<file path="src/rtl/rv32_fetch_queue.sv">
// RV32 instruction fetch queue: a single-outstanding-request fetch engine feeding
// a DEPTH-entry {pc, instr} FIFO toward decode, with redirect flush and kill handling.
module rv32_fetch_queue #(
    parameter int unsigned DEPTH    = 4,
    parameter logic [31:0] RESET_PC = 32'h0
) (
    input  logic                           clk,
    input  logic                           reset,
    output logic                           mem_req_valid,
    output logic [31:0]                    mem_req_addr,
    input  logic                           mem_req_done,
    input  logic [31:0]                    mem_rdata,
    output logic                           out_valid,
    output logic [31:0]                    out_pc,
    output logic [31:0]                    out_instr,
    input  logic                           out_ready,
    input  logic                           redirect,
    input  logic [31:0]                    redirect_pc,
    output logic [$clog2(DEPTH+1)-1:0]     count
);

    localparam int CW = $clog2(DEPTH + 1);
    localparam int PW = $clog2(DEPTH);

    typedef enum logic [1:0] {IDLE, BUSY, DISCARD} state_e;

    state_e          state_q;
    logic [31:0]     fetch_pc_q;
    logic [31:0]     target_q;
    logic [CW-1:0]   count_q, count_d;
    logic [PW-1:0]   wr_ptr_q, rd_ptr_q;
    logic            out_valid_q;
    logic            mem_req_valid_q;
    logic [31:0]     pc_mem    [DEPTH];
    logic [31:0]     instr_mem [DEPTH];

    logic            push, pop, room;
    logic [31:0]     redirect_tgt;

    assign redirect_tgt = redirect_pc & 32'hFFFF_FFFC;

    always_comb begin
        push    = (state_q == BUSY) && mem_req_done && !redirect;
        pop     = out_valid_q && out_ready && !redirect;
        count_d = count_q + CW'(push) - CW'(pop);
        // The outstanding request already owns a slot, so only issue when one is left after it lands.
        room    = (count_d < CW'(DEPTH));
    end

    // NOTE: the storage array carries no reset; the pointers and count define which entries are live.
    always_ff @(posedge clk) begin
        if (push) begin
            pc_mem[wr_ptr_q]    <= fetch_pc_q;
            instr_mem[wr_ptr_q] <= mem_rdata;
        end
    end

    // NOTE: all state here uses non-blocking assignments so every register sees pre-edge values.
    always_ff @(posedge clk) begin
        if (reset) begin
            state_q         <= IDLE;
            fetch_pc_q      <= RESET_PC;
            target_q        <= RESET_PC;
            count_q         <= '0;
            wr_ptr_q        <= '0;
            rd_ptr_q        <= '0;
            out_valid_q     <= 1'b0;
            mem_req_valid_q <= 1'b0;
        end else if (redirect) begin
            count_q         <= '0;
            wr_ptr_q        <= '0;
            rd_ptr_q        <= '0;
            out_valid_q     <= 1'b0;
            mem_req_valid_q <= 1'b1;
            unique case (state_q)
                IDLE: begin
                    fetch_pc_q <= redirect_tgt;
                    state_q    <= BUSY;
                end
                BUSY: begin
                    if (mem_req_done) begin
                        fetch_pc_q <= redirect_tgt;
                        state_q    <= BUSY;
                    end else begin
                        // Keep presenting the killed address until memory completes it.
                        target_q <= redirect_tgt;
                        state_q  <= DISCARD;
                    end
                end
                DISCARD: begin
                    if (mem_req_done) begin
                        fetch_pc_q <= redirect_tgt;
                        state_q    <= BUSY;
                    end else begin
                        target_q <= redirect_tgt;
                    end
                end
                default: state_q <= IDLE;
            endcase
        end else begin
            count_q     <= count_d;
            out_valid_q <= (count_d != '0);
            if (push) wr_ptr_q <= wr_ptr_q + 1'b1;
            if (pop)  rd_ptr_q <= rd_ptr_q + 1'b1;
            unique case (state_q)
                IDLE: begin
                    if (room) begin
                        state_q         <= BUSY;
                        mem_req_valid_q <= 1'b1;
                    end
                end
                BUSY: begin
                    if (mem_req_done) begin
                        fetch_pc_q      <= fetch_pc_q + 32'd4;
                        state_q         <= room ? BUSY : IDLE;
                        mem_req_valid_q <= room;
                    end
                end
                DISCARD: begin
                    if (mem_req_done) begin
                        fetch_pc_q <= target_q;
                        state_q    <= BUSY;
                    end
                end
                default: begin
                    state_q         <= IDLE;
                    mem_req_valid_q <= 1'b0;
                end
            endcase
        end
    end

    assign mem_req_valid = mem_req_valid_q;
    assign mem_req_addr  = fetch_pc_q;
    assign out_valid     = out_valid_q;
    assign out_pc        = pc_mem[rd_ptr_q];
    assign out_instr     = instr_mem[rd_ptr_q];
    assign count         = count_q;

endmodule

</file>
<file path="config.mk">
export PLATFORM = asap7
export DESIGN_NAME = rv32_fetch_queue
export DESIGN_NICKNAME = d
export VERILOG_FILES = /design/src/rtl/rv32_fetch_queue.sv
export SDC_FILE = /design/constraint.sdc
export NUM_CORES = 1
export LEC_CHECK = 0
export BUFFER_PORTS_ARGS = -buffer_cell BUFx2_ASAP7_75t_R
export CAP_MARGIN = 20
export CORE_ASPECT_RATIO = 1.75
export CORE_MARGIN = 2
export CORE_UTILIZATION = 25
export CORNER = BC
export CTS_BUF_LIST = BUFx2_ASAP7_75t_R
export CTS_CLUSTER_SIZE = 16
export DETAILED_ROUTE_END_ITERATION = 16
export PLACE_DENSITY = 0.45
export SETUP_SLACK_MARGIN = 20.0
export SYNTH_ARGS = -nofsm -noshare
export SYNTH_HDL_FRONTEND = slang
export SYNTH_SLANG_ARGS = --single-unit
</file>
<file path="constraint.sdc">
# times in ps, capacitances in fF
create_clock -name clk -period 359 [get_ports clk]
set_input_delay 71.8 -clock clk [delete_from_list [all_inputs] [get_ports clk]]
set_output_delay 71.8 -clock clk [all_outputs]
set_load 1 [all_outputs]
</file>
==> flow_results.xml, run 1 <==
<?xml version="1.0" encoding="UTF-8"?>
<metrics>
  <group name="outcome">
    <metric name="run_status" unit="">complete, no violations</metric>
  </group>
  <group name="drt">
    <metric name="routed-via-count" unit="">16300</metric>
    <metric name="routedWlPerCell" unit="um">2.58</metric>
    <metric name="detail-route-antenna-nets" unit="">0</metric>
    <metric name="drt_wl_total" unit="um">6070</metric>
    <metric name="drt_iter0_drc" unit="">326</metric>
    <metric name="vias_per_cell" unit="">6.92</metric>
    <metric name="drcViolationCount" unit="">0</metric>
    <metric name="drtPass1Iterations" unit="">4</metric>
  </group>
  <group name="grt">
    <metric name="grt_first_pass_wirelength" unit="um">8930</metric>
    <metric name="grt_pass1_vias" unit="">15300</metric>
    <metric name="gr-total-overflow" unit="">0</metric>
    <metric name="pin_count_of_the_biggest_net_entering_global_routing" unit="">63</metric>
    <metric name="groute.usage.overall" unit="">0.0614</metric>
  </group>
  <group name="logic_synthesis">
    <metric name="gate_count_post_synth" unit="">1820</metric>
    <metric name="synth_area_leaders" unit="">DFFHQNx1_ASAP7_75t_R (42%), AO21x1_ASAP7_75t_R (11%), NAND2x1_ASAP7_75t_R (7.6%)</metric>
    <metric name="netlist_top_cells_count" unit="">DFFHQNx1_ASAP7_75t_R (321), AO21x1_ASAP7_75t_R (284), NAND2x1_ASAP7_75t_R (194), INVx1_ASAP7_75t_R (193), OA21x2_ASAP7_75t_R (165)</metric>
    <metric name="ys_ff_latch" unit="">321</metric>
    <metric name="synthesis.area" unit="sq um">224</metric>
    <metric name="async_flop_share" unit="">0</metric>
    <metric name="synthesis_warnings" unit="">1</metric>
    <metric name="synth-adder-area-share" unit="">0.000911</metric>
    <metric name="yosysMostFrequentCell" unit="">DFFHQNx1_ASAP7_75t_R</metric>
    <metric name="ys_seq_area_frac" unit="">0.418</metric>
    <metric name="postSynth.topFlopCell" unit="">DFFHQNx1_ASAP7_75t_R</metric>
    <metric name="syn_area_per_cell" unit="sq um">0.123</metric>
    <metric name="post_synth_num_cell_types" unit="">36</metric>
    <metric name="combinational_family_with_the_most_area_after_synthesis" unit="">compound AO/OA/AOI/OAI gates</metric>
    <metric name="yosys.area_share.simple" unit="">0.220</metric>
    <metric name="synth_top_cell_by_area" unit="">DFFHQNx1_ASAP7_75t_R</metric>
    <metric name="synth_top_area_share" unit="">0.418</metric>
    <metric name="share_of_the_synthesized_area_in_compound_gates_ao_oa_aoi_oai" unit="">0.267</metric>
    <metric name="synth_xor_xnor_area_share" unit="">0.00429</metric>
  </group>
  <group name="floorplan">
    <metric name="die_height" unit="um">43.6</metric>
    <metric name="core_area" unit="sq um">890</metric>
    <metric name="floorplan.die_area" unit="sq mm">0.00116</metric>
    <metric name="placement_rows" unit="">146</metric>
    <metric name="io_pins" unit="">170</metric>
    <metric name="die-width" unit="um">26.6</metric>
    <metric name="starting_density_of_the_core" unit="">0.252</metric>
  </group>
  <group name="worst_setup_path">
    <metric name="worst-setup-path-type" unit="">reg -&gt; out</metric>
    <metric name="critPathTopFamily" unit="">buffers and inverters</metric>
    <metric name="crit_chain" unit="">BUFx6f -&gt; BUFx10 -&gt; NAND2x1 -&gt; OA211x2 -&gt; AO21x1 -&gt; BUFx2</metric>
    <metric name="slowest_delay" unit="ps">58</metric>
    <metric name="worst-path-max-fanout" unit="">27</metric>
    <metric name="crit_arrival" unit="ps">264</metric>
    <metric name="worst_r2r_path_depth" unit="">8</metric>
    <metric name="crit_cells" unit="">6</metric>
    <metric name="timing.critical_path.slowest_stage_cell" unit="">DFFHQNx3_ASAP7_75t_R</metric>
    <metric name="path_buf_inv" unit="">3</metric>
    <metric name="worstSetupStartpointType" unit="">flop</metric>
    <metric name="required" unit="ps">287</metric>
    <metric name="worstSetupEndpointType" unit="">output port</metric>
  </group>
  <group name="cells_and_area">
    <metric name="layout-drive-gt1-share" unit="">0.368</metric>
    <metric name="syn_to_final_growth" unit="%">13.3</metric>
    <metric name="nets" unit="">2094</metric>
    <metric name="antenna_cells_inserted" unit="">0</metric>
    <metric name="stdcell_count" unit="">2354</metric>
  </group>
  <group name="placed_design">
    <metric name="portBuffers" unit="">163</metric>
    <metric name="detailedPlacementHpwl" unit="um">4100</metric>
    <metric name="placed_cells_incl_taps" unit="">2184</metric>
    <metric name="weighted_congestion_reported_at_the_end_of_routability_driven_placement" unit="">0.524</metric>
  </group>
  <group name="sta">
    <metric name="rsz_0062_raised_after_global_routing" unit="">yes</metric>
    <metric name="worst_pin_slew" unit="ps">121</metric>
    <metric name="timing.clock.skew" unit="ps">13.6</metric>
    <metric name="final_hold_viols" unit="">0</metric>
    <metric name="clock.fmax" unit="GHz">2.97</metric>
    <metric name="timing_max_transition_violations_final" unit="">0</metric>
    <metric name="finalCritPeriodShare" unit="">0.937</metric>
    <metric name="setup_violations" unit="">0</metric>
    <metric name="max-slew-margin-rel" unit="">0.621</metric>
    <metric name="final.min_clock_period" unit="ps">336</metric>
    <metric name="totalNegativeSetupSlack" unit="ps">0</metric>
  </group>
  <group name="power">
    <metric name="cellLeakagePower" unit="nW">164</metric>
    <metric name="power.density_cell_area" unit="mW/mm^2">12600</metric>
    <metric name="power.ir.vdd_worst" unit="V">0.00182</metric>
  </group>
  <group name="clock_tree">
    <metric name="cts_made_buffers" unit="">55</metric>
    <metric name="cts.clk_slew.worst_paths" unit="ps">21</metric>
    <metric name="cts-htree-levels" unit="">2</metric>
    <metric name="cts_tree" unit="">built</metric>
    <metric name="clock_latency" unit="ps">86</metric>
    <metric name="clockRootBuffer" unit="">BUFx2_ASAP7_75t_R</metric>
    <metric name="clock_sink_count" unit="">321</metric>
    <metric name="cts.path.max_buffers" unit="">3</metric>
  </group>
  <group name="worst_hold_path">
    <metric name="hold_path_class" unit="">in -&gt; reg</metric>
    <metric name="worstHoldPathCells" unit="">3</metric>
  </group>
  <group name="flow_run">
    <metric name="maxCapViolCount" unit="">0</metric>
  </group>
</metrics>
-- timing repair --
item,in CTS,in global routing
pin swaps,8,6
resized for setup,27,16
hold buffers,62,1
cloned,2,3
endpoints found under the hold margin,94,1
endpoints found under the setup margin,62,61
setup buffers,6,1
-- state kept, by name, summed over array words and instances, names as in the netlist, named ones only --
name	count
mem_req_addr	30
count	3
state_q	2
mem_req_valid	1
out_valid	1
wr_ptr_q	2
rd_ptr_q	2
pc_mem	120
instr_mem	128
target_q	30
-- worst register-to-register path, stage delays in order (launching register included) --
cell and delay, ps:
DFFHQNx1_ASAP7_75t_R 43, BUFx3_ASAP7_75t_R 33, INVx1_ASAP7_75t_R 15, OR5x1_ASAP7_75t_R 43, BUFx3_ASAP7_75t_R 45, NOR2x2_ASAP7_75t_R 23, BUFx6f_ASAP7_75t_R 21, NOR2x1_ASAP7_75t_R 38
AO21x1_ASAP7_75t_R 18
-- layout by cell type (no fill, tap or decap), types with 2 or more instances in the layout --
master / synthesis / final
AND2x2_ASAP7_75t_R: 74 / 74
AND3x1_ASAP7_75t_R: 18 / 16
AND3x2_ASAP7_75t_R: 0 / 2
AND4x1_ASAP7_75t_R: 4 / 4
AO21x1_ASAP7_75t_R: 284 / 284
AO221x1_ASAP7_75t_R: 6 / 6
AO222x2_ASAP7_75t_R: 2 / 2
AO32x1_ASAP7_75t_R: 8 / 8
AOI211x1_ASAP7_75t_R: 6 / 6
AOI21x1_ASAP7_75t_R: 13 / 13
BUFx12f_ASAP7_75t_R: 0 / 7
BUFx2_ASAP7_75t_R: 124 / 304
BUFx3_ASAP7_75t_R: 18 / 35
BUFx4f_ASAP7_75t_R: 3 / 5
BUFx6f_ASAP7_75t_R: 5 / 21
DFFHQNx1_ASAP7_75t_R: 321 / 319
INVx1_ASAP7_75t_R: 193 / 192
INVx2_ASAP7_75t_R: 0 / 11
INVx4_ASAP7_75t_R: 0 / 3
NAND2x1_ASAP7_75t_R: 194 / 194
NAND3x1_ASAP7_75t_R: 3 / 2
NOR2x1_ASAP7_75t_R: 148 / 147
NOR2x2_ASAP7_75t_R: 1 / 2
NOR3x1_ASAP7_75t_R: 2 / 2
OA211x2_ASAP7_75t_R: 103 / 103
OA21x2_ASAP7_75t_R: 165 / 165
OAI21x1_ASAP7_75t_R: 8 / 8
OR2x2_ASAP7_75t_R: 7 / 7
OR3x1_ASAP7_75t_R: 58 / 58
OR3x2_ASAP7_75t_R: 2 / 2
OR4x1_ASAP7_75t_R: 31 / 31
OR5x1_ASAP7_75t_R: 7 / 7
TIELOx1_ASAP7_75t_R: 1 / 4
XNOR2x2_ASAP7_75t_R: 4 / 4
XOR2x2_ASAP7_75t_R: 2 / 2
-- metrics by stage --
stage	area [sq um]	util	setup slack [ps]	hold slack [ps]	power, mW
after floorplan	224	-	55.2	43.6	2.22
after detailed placement	239	0.269	44.5	44.5	2.40
final	254	0.286	22.7	17.1	3.19
after CTS	253	0.284	10.1	4.82	3.23
after global routing	254	0.286	1.01	0.283	3.32
after global placement	239	0.269	46.3	44.6	2.40
-- power by group --
part / total (mW) / internal, mW / switching, mW
Clock: 0.834 / 0.310 / 0.524
Combinational: 0.696 / 0.394 / 0.302
Sequential: 1.66 / 1.57 / 0.0927
Total: 3.19 / 2.27 / 0.919
-- kinds of logic after synthesis --
| group | after synthesis |
|---|---|
| other | 1 |
| AND/OR/NAND/NOR | 550 |
| flip-flops | 321 |
| adder cells (fa/ha/maj) | 1 |
| AO/OA/AOI/OAI | 597 |
| XOR/XNOR | 6 |
| buffers and inverters | 344 |
-- layout make-up --
| cell class | count | area, sq um |
|---|---|---|
| clock buffers | 81 | 5.90 |
| clock inverters | 14 | 1.14 |
| fillers | 4181 | 636 |
| inverters | 193 | 8.54 |
| multi-input cells | 1154 | 110 |
| flip-flops and latches | 321 | 93.6 |
| well taps | 292 | 8.51 |
| tie cells | 4 | 0.175 |
| repair buffers | 294 | 25.5 |
| repair inverters | 1 | 0.0875 |
-- per-layer routing --
| layer | GRT usage | wire length [um] |
|---|---|---|
| M4 | 0.0212 | 477 |
| M6 | 0 | 1 |
| M7 | 0 | 0 |
| M2 | 0.125 | 2290 |
| M3 | 0.136 | 3150 |
| M5 | 0.0136 | 153 |
-- final timing paths --
kind / startpoint / endpoint / slack (ps)
max: flop / out_pc[18] / 23
min: redirect_pc[7] / target_q[7]$_SDFFE_PP0P_ / 17
max reg2reg: state_q[1]$_SDFFE_PP0P_ / instr_mem[1][28]$_DFFE_PP_ / 68
min reg2reg: instr_mem[3][28]$_DFFE_PP_ / instr_mem[3][28]$_DFFE_PP_ / 45
(Power assumes the default switching activity.)
==> run 2: changes to the inputs <==
--- a/config.mk
+++ b/config.mk
@@ -14,7 +14,8 @@
 export CTS_BUF_LIST = BUFx2_ASAP7_75t_R
 export CTS_CLUSTER_SIZE = 16
 export DETAILED_ROUTE_END_ITERATION = 16
-export PLACE_DENSITY = 0.45
+export PLACE_DENSITY = 0.47
+export RECOVER_POWER = 100
 export SETUP_SLACK_MARGIN = 20.0
 export SYNTH_ARGS = -nofsm -noshare
 export SYNTH_HDL_FRONTEND = slang
==> constraint.sdc (replaced) <==
# times in ps, capacitances in fF
create_clock -name clk -period 290 [get_ports clk]
set_input_delay 58 -clock clk [delete_from_list [all_inputs] [get_ports clk]]
set_output_delay 58 -clock clk [all_outputs]
set_load 1 [all_outputs]
==> run 2 against run 1 <==
Compared with the run above: the run now ends with negative setup slack unresolved; wire length fell by 0.13%; global-route usage is essentially flat; final cell count up 3.8%; worst hold slack got worse by 2.8 ps; clock skew is 2.5 ps lower; register-to-register slack got worse by 85 ps; via count rose by 3.1%; largest power group unchanged; worst setup slack got worse by 50 ps; power up 24%; largest cell class unchanged.
==> flow_results.xml, run 2 (synthesized netlist as in run 1, its figures left out) <==
<?xml version="1.0" encoding="UTF-8"?>
<metrics>
  <group name="grt">
    <metric name="grt_pass1_vias" unit="">15500</metric>
    <metric name="groute.usage.overall" unit="">0.0613</metric>
    <metric name="pin_count_of_the_biggest_net_entering_global_routing" unit="">63</metric>
    <metric name="gr-total-overflow" unit="">0</metric>
    <metric name="grt_first_pass_wirelength" unit="um">8980</metric>
  </group>
  <group name="worst_setup_path">
    <metric name="crit_chain" unit="">BUFx12f -&gt; BUFx6f -&gt; BUFx6f -&gt; NAND2x1 -&gt; OA211x2 -&gt; AO21x1 -&gt; BUFx2</metric>
    <metric name="worst-path-max-fanout" unit="">12</metric>
    <metric name="timing.reg2reg.setup_slack" unit="ps">-16</metric>
    <metric name="timing.critical_path.slowest_stage_cell" unit="">DFFHQNx3_ASAP7_75t_R</metric>
    <metric name="worstSetupStartpointType" unit="">flop</metric>
    <metric name="critPathTopFamily" unit="">buffers and inverters</metric>
    <metric name="crit_arrival" unit="ps">259</metric>
    <metric name="path_buf_inv" unit="">4</metric>
    <metric name="worst-setup-path-type" unit="">reg -&gt; out</metric>
    <metric name="required" unit="ps">232</metric>
    <metric name="worstSetupEndpointType" unit="">output port</metric>
    <metric name="critical-path-top-cell-by-count" unit="">BUFx6f_ASAP7_75t_R</metric>
    <metric name="slowest_delay" unit="ps">52</metric>
  </group>
  <group name="cells_and_area">
    <metric name="final_area" unit="sq um">260</metric>
    <metric name="layout-drive-gt1-share" unit="">0.393</metric>
    <metric name="biggestRegsByFlops" unit="">instr_mem x128, pc_mem x120</metric>
    <metric name="nets" unit="">2189</metric>
    <metric name="syn_to_final_growth" unit="%">16.1</metric>
    <metric name="largest-register" unit="">instr_mem</metric>
    <metric name="antenna_cells_inserted" unit="">0</metric>
    <metric name="finalCoreUtilization" unit="">0.292</metric>
    <metric name="layout_common_cells" unit="">BUFx2_ASAP7_75t_R (388), DFFHQNx1_ASAP7_75t_R (318), AO21x1_ASAP7_75t_R (284)</metric>
    <metric name="max_reg_flops" unit="">128</metric>
    <metric name="layout_commonest_cell" unit="">BUFx2_ASAP7_75t_R</metric>
  </group>
  <group name="drt">
    <metric name="detail-route-antenna-nets" unit="">0</metric>
    <metric name="vias_per_cell" unit="">6.88</metric>
    <metric name="drcViolationCount" unit="">0</metric>
    <metric name="routed-via-count" unit="">16800</metric>
    <metric name="drt_iter0_drc" unit="">333</metric>
    <metric name="drt_wl_total" unit="um">6070</metric>
    <metric name="drtPass1Iterations" unit="">4</metric>
    <metric name="routedWlPerCell" unit="um">2.48</metric>
  </group>
  <group name="floorplan">
    <metric name="floorplan.die_area" unit="sq mm">0.00116</metric>
    <metric name="starting_density_of_the_core" unit="">0.252</metric>
    <metric name="die-width" unit="um">26.6</metric>
    <metric name="core_area" unit="sq um">890</metric>
    <metric name="die_height" unit="um">43.6</metric>
    <metric name="placement_rows" unit="">146</metric>
    <metric name="io_pins" unit="">170</metric>
  </group>
  <group name="power">
    <metric name="p_comb_frac" unit="">0.228</metric>
    <metric name="netSwitchingFraction" unit="">0.283</metric>
    <metric name="relative_contribution_of_the_clock_network_to_total_power" unit="">0.254</metric>
    <metric name="power.ir.vdd_worst" unit="V">0.00243</metric>
    <metric name="power.density_cell_area" unit="mW/mm^2">15200</metric>
    <metric name="part_of_the_total_power_dissipated_in_sequential_elements" unit="">0.518</metric>
    <metric name="p_int" unit="mW">2.84</metric>
    <metric name="cellLeakagePower" unit="nW">169</metric>
    <metric name="p_switching" unit="mW">1.12</metric>
  </group>
  <group name="placed_design">
    <metric name="placement.cell_area" unit="sq um">242</metric>
    <metric name="weighted_congestion_reported_at_the_end_of_routability_driven_placement" unit="">0.532</metric>
    <metric name="portBuffers" unit="">163</metric>
    <metric name="detailedPlacementHpwl" unit="um">4110</metric>
  </group>
  <group name="sta">
    <metric name="final.min_clock_period" unit="ps">317</metric>
    <metric name="finalCritPeriodShare" unit="">1.09</metric>
    <metric name="clock.fmax" unit="GHz">3.15</metric>
    <metric name="rsz_0062_raised_after_global_routing" unit="">yes</metric>
    <metric name="final_hold_viols" unit="">0</metric>
    <metric name="hold_slack" unit="ps">14.3</metric>
    <metric name="setup_violations" unit="">99</metric>
    <metric name="max-slew-margin-rel" unit="">0.544</metric>
    <metric name="timing.clock.skew" unit="ps">11.1</metric>
    <metric name="timing_max_transition_violations_final" unit="">0</metric>
    <metric name="setup_slack" unit="ps">-27.3</metric>
    <metric name="worst_pin_slew" unit="ps">146</metric>
  </group>
  <group name="outcome">
    <metric name="violations_in_the_final_reports" unit="">negative setup slack</metric>
    <metric name="run_status" unit="">complete, but fails checks</metric>
  </group>
  <group name="clock_tree">
    <metric name="clockRootBuffer" unit="">BUFx2_ASAP7_75t_R</metric>
    <metric name="clock_latency" unit="ps">84</metric>
    <metric name="cts.clk_slew.worst_paths" unit="ps">19</metric>
    <metric name="cts_tree" unit="">built</metric>
    <metric name="cts_made_buffers" unit="">55</metric>
    <metric name="cts.path.max_buffers" unit="">3</metric>
    <metric name="cts-htree-levels" unit="">2</metric>
    <metric name="clock_sink_count" unit="">321</metric>
  </group>
  <group name="worst_hold_path">
    <metric name="hold_path_class" unit="">in -&gt; reg</metric>
  </group>
  <group name="flow_run">
    <metric name="maxCapViolCount" unit="">0</metric>
  </group>
</metrics>
-- run 2: what timing repair did --
item / CTS / global route
endpoints found under the setup margin: 63 / 105
gates resized for setup: 47 / 25
setup buffers: 3 / 12
endpoints found under the hold margin: 170 / 13
pin swaps: 0 / 3
hold buffers: 125 / 8
gates cloned: 3 / 2
-- run 2: routing by layer --
layer,GRT usage,vias to the layer above,routed length (um)
M1,-,6656,-
M2,0.127,9251,2300
M3,0.134,770,3090
M4,0.0202,129,499
M5,0.0146,0,173
M6,0,0,0
M7,0,-,0
-- run 2: final cells by class --
class	count	area [sq um]
fillers	4090	630
clock buffers	84	6.12
tie cells	4	0.175
well taps	292	8.51
clock inverters	5	0.350
flip-flops and latches	321	93.7
multi-input cells	1154	110
repair buffers	390	32.6
inverters	193	8.49
-- run 2: tightest hold or removal path: stages --
cell	delay, ps
BUFx2_ASAP7_75t_R	10
BUFx2_ASAP7_75t_R	14
AND2x2_ASAP7_75t_R	14
AO21x1_ASAP7_75t_R	12
-- run 2: worst paths after layout --
| path | end | startpoint | depth (start not counted) |
|---|---|---|---|
| max | out_pc[22] | flop | 7 |
| min | instr_mem[0][8]$_DFFE_PP_ | mem_rdata[8] | 4 |
| max reg2reg | instr_mem[1][26]$_DFFE_PP_ | state_q[1]$_SDFFE_PP0P_ | 8 |
| min reg2reg | instr_mem[3][12]$_DFFE_PP_ | instr_mem[3][12]$_DFFE_PP_ | 2 |
-- run 2: metrics by stage --
step	total power [mW]	setup TNS, ps	std cells	setup WS, ps
global placement	2.98	-4.74	2201	-4.50
global route	4.12	-3644	2443	-47.8
finish	3.97	-1548	2443	-27.3
detailed placement	2.98	-1.53	2201	-1.53
CTS	4.01	-1784	2421	-33.0
floorplan	2.75	0	1823	8.21
-- run 2: power groups by stage --
stage / clock network (mW) / logic (mW) / registers, mW
2_1_floorplan: 0 / 0.647 / 2.10
3_3_place_gp: 0 / 0.859 / 2.12
3_5_place_dp: 0 / 0.863 / 2.12
4_1_cts: 1.04 / 0.916 / 2.05
5_1_grt: 1.10 / 0.960 / 2.06
6_report: 1.01 / 0.904 / 2.05
==> run 3: changes to the inputs <==
--- a/config.mk
+++ b/config.mk
@@ -14,7 +14,7 @@
 export CTS_BUF_LIST = BUFx2_ASAP7_75t_R
 export CTS_CLUSTER_SIZE = 16
 export DETAILED_ROUTE_END_ITERATION = 16
-export PLACE_DENSITY = 0.47
+export PLACE_DENSITY_LB_ADDON = 0.05
 export RECOVER_POWER = 100
 export SETUP_SLACK_MARGIN = 20.0
 export SYNTH_ARGS = -nofsm -noshare
==> constraint.sdc (replaced) <==
# times in ps, capacitances in fF
create_clock -name clk -period 280 [get_ports clk]
set_input_delay 56 -clock clk [delete_from_list [all_inputs] [get_ports clk]]
set_output_delay 56 -clock clk [all_outputs]
set_load 1 [all_outputs]
==> run 3 against run 2 <==
Compared with the run above: the flow still finishes with violations (negative setup slack); clock-buffer cell count rose by 7; critical endpoint is now out_instr[28]; critical path depth fell by 1; register-to-register slack improved by 18 ps; combinational power rose by 6.1%.
==> flow_results.xml, run 3 (synthesized netlist as in run 1, its figures left out) <==
<?xml version="1.0" encoding="UTF-8"?>
<metrics>
  <group name="outcome">
    <metric name="run_status" unit="">complete, but fails checks</metric>
    <metric name="violations_in_the_final_reports" unit="">negative setup slack</metric>
  </group>
  <group name="placed_design">
    <metric name="weighted_congestion_reported_at_the_end_of_routability_driven_placement" unit="">0.540</metric>
    <metric name="detailedPlacementHpwl" unit="um">4430</metric>
    <metric name="portBuffers" unit="">163</metric>
    <metric name="dpl_worst_slack" unit="ps">-11.5</metric>
    <metric name="placement.cell_area" unit="sq um">242</metric>
  </group>
  <group name="sta">
    <metric name="finalCritPeriodShare" unit="">1.13</metric>
    <metric name="final.min_clock_period" unit="ps">317</metric>
    <metric name="setup_violations" unit="">62</metric>
    <metric name="final_hold_viols" unit="">0</metric>
    <metric name="setup_slack" unit="ps">-36.7</metric>
    <metric name="worst_pin_slew" unit="ps">120</metric>
    <metric name="max-slew-margin-rel" unit="">0.625</metric>
    <metric name="rsz_0062_raised_after_global_routing" unit="">yes</metric>
    <metric name="totalNegativeSetupSlack" unit="ps">-1783</metric>
    <metric name="hold_slack" unit="ps">14.4</metric>
    <metric name="timing_max_transition_violations_final" unit="">0</metric>
    <metric name="timing.clock.skew" unit="ps">8.80</metric>
    <metric name="clock.fmax" unit="GHz">3.16</metric>
  </group>
  <group name="power">
    <metric name="power.density_cell_area" unit="mW/mm^2">15900</metric>
    <metric name="power.ir.vdd_worst" unit="V">0.00237</metric>
    <metric name="cellLeakagePower" unit="nW">171</metric>
  </group>
  <group name="cells_and_area">
    <metric name="nets" unit="">2243</metric>
    <metric name="max_reg_flops" unit="">128</metric>
    <metric name="biggestRegsByFlops" unit="">instr_mem x128, pc_mem x120</metric>
    <metric name="finalCoreUtilization" unit="">0.298</metric>
    <metric name="layout_commonest_cell" unit="">BUFx2_ASAP7_75t_R</metric>
    <metric name="antenna_cells_inserted" unit="">0</metric>
    <metric name="layout.filler_cells" unit="">4328</metric>
    <metric name="layout_common_cells" unit="">BUFx2_ASAP7_75t_R (442), DFFHQNx1_ASAP7_75t_R (318), AO21x1_ASAP7_75t_R (284)</metric>
    <metric name="largest-register" unit="">instr_mem</metric>
    <metric name="syn_to_final_growth" unit="%">18.1</metric>
    <metric name="final_area" unit="sq um">265</metric>
    <metric name="layout-drive-gt1-share" unit="">0.415</metric>
  </group>
  <group name="drt">
    <metric name="drt_wl_total" unit="um">6750</metric>
    <metric name="detail-route-antenna-nets" unit="">0</metric>
    <metric name="routedWlPerCell" unit="um">2.69</metric>
    <metric name="routed-via-count" unit="">17000</metric>
    <metric name="vias_per_cell" unit="">6.79</metric>
    <metric name="drtPass1Iterations" unit="">3</metric>
    <metric name="drcViolationCount" unit="">0</metric>
    <metric name="drt_iter0_drc" unit="">291</metric>
  </group>
  <group name="flow_run">
    <metric name="maxCapViolCount" unit="">0</metric>
  </group>
  <group name="clock_tree">
    <metric name="clock_latency" unit="ps">84</metric>
    <metric name="cts_made_buffers" unit="">58</metric>
    <metric name="cts_tree" unit="">built</metric>
    <metric name="cts-htree-levels" unit="">2</metric>
    <metric name="clock_sink_count" unit="">321</metric>
    <metric name="clockRootBuffer" unit="">BUFx2_ASAP7_75t_R</metric>
    <metric name="cts.clk_slew.worst_paths" unit="ps">20</metric>
    <metric name="cts.path.max_buffers" unit="">3</metric>
  </group>
  <group name="worst_setup_path">
    <metric name="worstSetupEndpointType" unit="">output port</metric>
    <metric name="required" unit="ps">224</metric>
    <metric name="crit_arrival" unit="ps">261</metric>
    <metric name="worst-path-max-fanout" unit="">22</metric>
    <metric name="worst-setup-path-type" unit="">reg -&gt; out</metric>
    <metric name="worstSetupStartpointType" unit="">flop</metric>
  </group>
  <group name="grt">
    <metric name="pin_count_of_the_biggest_net_entering_global_routing" unit="">63</metric>
    <metric name="gr-total-overflow" unit="">0</metric>
    <metric name="groute.usage.overall" unit="">0.0679</metric>
    <metric name="grt_first_pass_wirelength" unit="um">9740</metric>
    <metric name="grt_pass1_vias" unit="">15600</metric>
  </group>
  <group name="floorplan">
    <metric name="floorplan.die_area" unit="sq mm">0.00116</metric>
    <metric name="starting_density_of_the_core" unit="">0.252</metric>
    <metric name="die-width" unit="um">26.6</metric>
    <metric name="core_area" unit="sq um">890</metric>
    <metric name="die_height" unit="um">43.6</metric>
    <metric name="placement_rows" unit="">146</metric>
    <metric name="io_pins" unit="">170</metric>
  </group>
  <group name="worst_hold_path">
    <metric name="hold_path_class" unit="">in -&gt; reg</metric>
  </group>
</metrics>
==> run 3: cell count changes in the layout (fill, tap and decap cells not counted), moves of 5 or more <==
| cell | before | now |
|---|---|---|
| BUFx2_ASAP7_75t_R | 388 | 442 |
| BUFx3_ASAP7_75t_R | 52 | 61 |
| BUFx4f_ASAP7_75t_R | 10 | 5 |
| INVx2_ASAP7_75t_R | 6 | 19 |
| INVx1_ASAP7_75t_R | 190 | 183 |
==> run 3: critical path, cell delays in order (launching register included) <==
cell	delay [ps]
DFFHQNx3_ASAP7_75t_R	57
BUFx6f_ASAP7_75t_R	20
BUFx12f_ASAP7_75t_R	19
NAND2x1_ASAP7_75t_R	7
OA211x2_ASAP7_75t_R	25
AO21x1_ASAP7_75t_R	19
BUFx3_ASAP7_75t_R	15
==> run 3: report_power, final <==
part           total, mW  internal [mW]  switching, mW
sequential          2.13           2.01          0.114
combinational      0.959          0.548          0.411
clock               1.13          0.434          0.694
total               4.21           2.99           1.22
==> run 3: stage by stage <==
stage,instances,total power [mW]
3_5_place_dp,2209,3.09
2_1_floorplan,1823,2.85
6_report,2506,4.21
4_1_cts,2457,4.27
5_1_grt,2506,4.40
3_3_place_gp,2209,3.10
==> run 3: worst paths after layout <==
kind,start,end,slack [ps],cells past startpoint
setup / recovery,flop,out_instr[28],-37,6
hold / removal,redirect_pc[4],mem_req_addr[4]$_SDFFE_PP0P_,14,5
setup reg to reg,state_q[0]$_SDFFE_PP0P_,instr_mem[2][27]$_DFFE_PP_,1,8
hold reg to reg,instr_mem[3][29]$_DFFE_PP_,instr_mem[3][29]$_DFFE_PP_,45,2
==> run 3: per-layer routing <==
metal	wire [um]	up-vias	GRT usage
M5	171	0	0.0145
M6	0	0	0
M4	488	129	0.0218
M2	2680	9436	0.145
M7	0	-	0
M3	3420	671	0.147
M1	-	6772	-
==> run 3: layout make-up <==
type | instances | area [sq um] | share of cell area
multi-input combinational | 1154 | 110 | 0.417
sequential | 321 | 93.7 | 0.354
clock inverter | 10 | 0.612 | 0.00231
timing repair buffer | 441 | 36.2 | 0.137
inverter | 193 | 8.59 | 0.0324
clock buffer | 91 | 6.63 | 0.0251
tap | 292 | 8.51 | 0.0322
tie | 4 | 0.175 | 0.000661
==> run 3: timing repair <==
| item | CTS | global route |
|---|---|---|
| hold endpoints to repair | 174 | 64 |
| endpoints found under the setup margin | 69 | 99 |
| resized for setup | 73 | 26 |
| setup buffers | 5 | 7 |
| hold buffers | 137 | 40 |
| pin swaps | 3 | 8 |
| cloned | 5 | 2 |
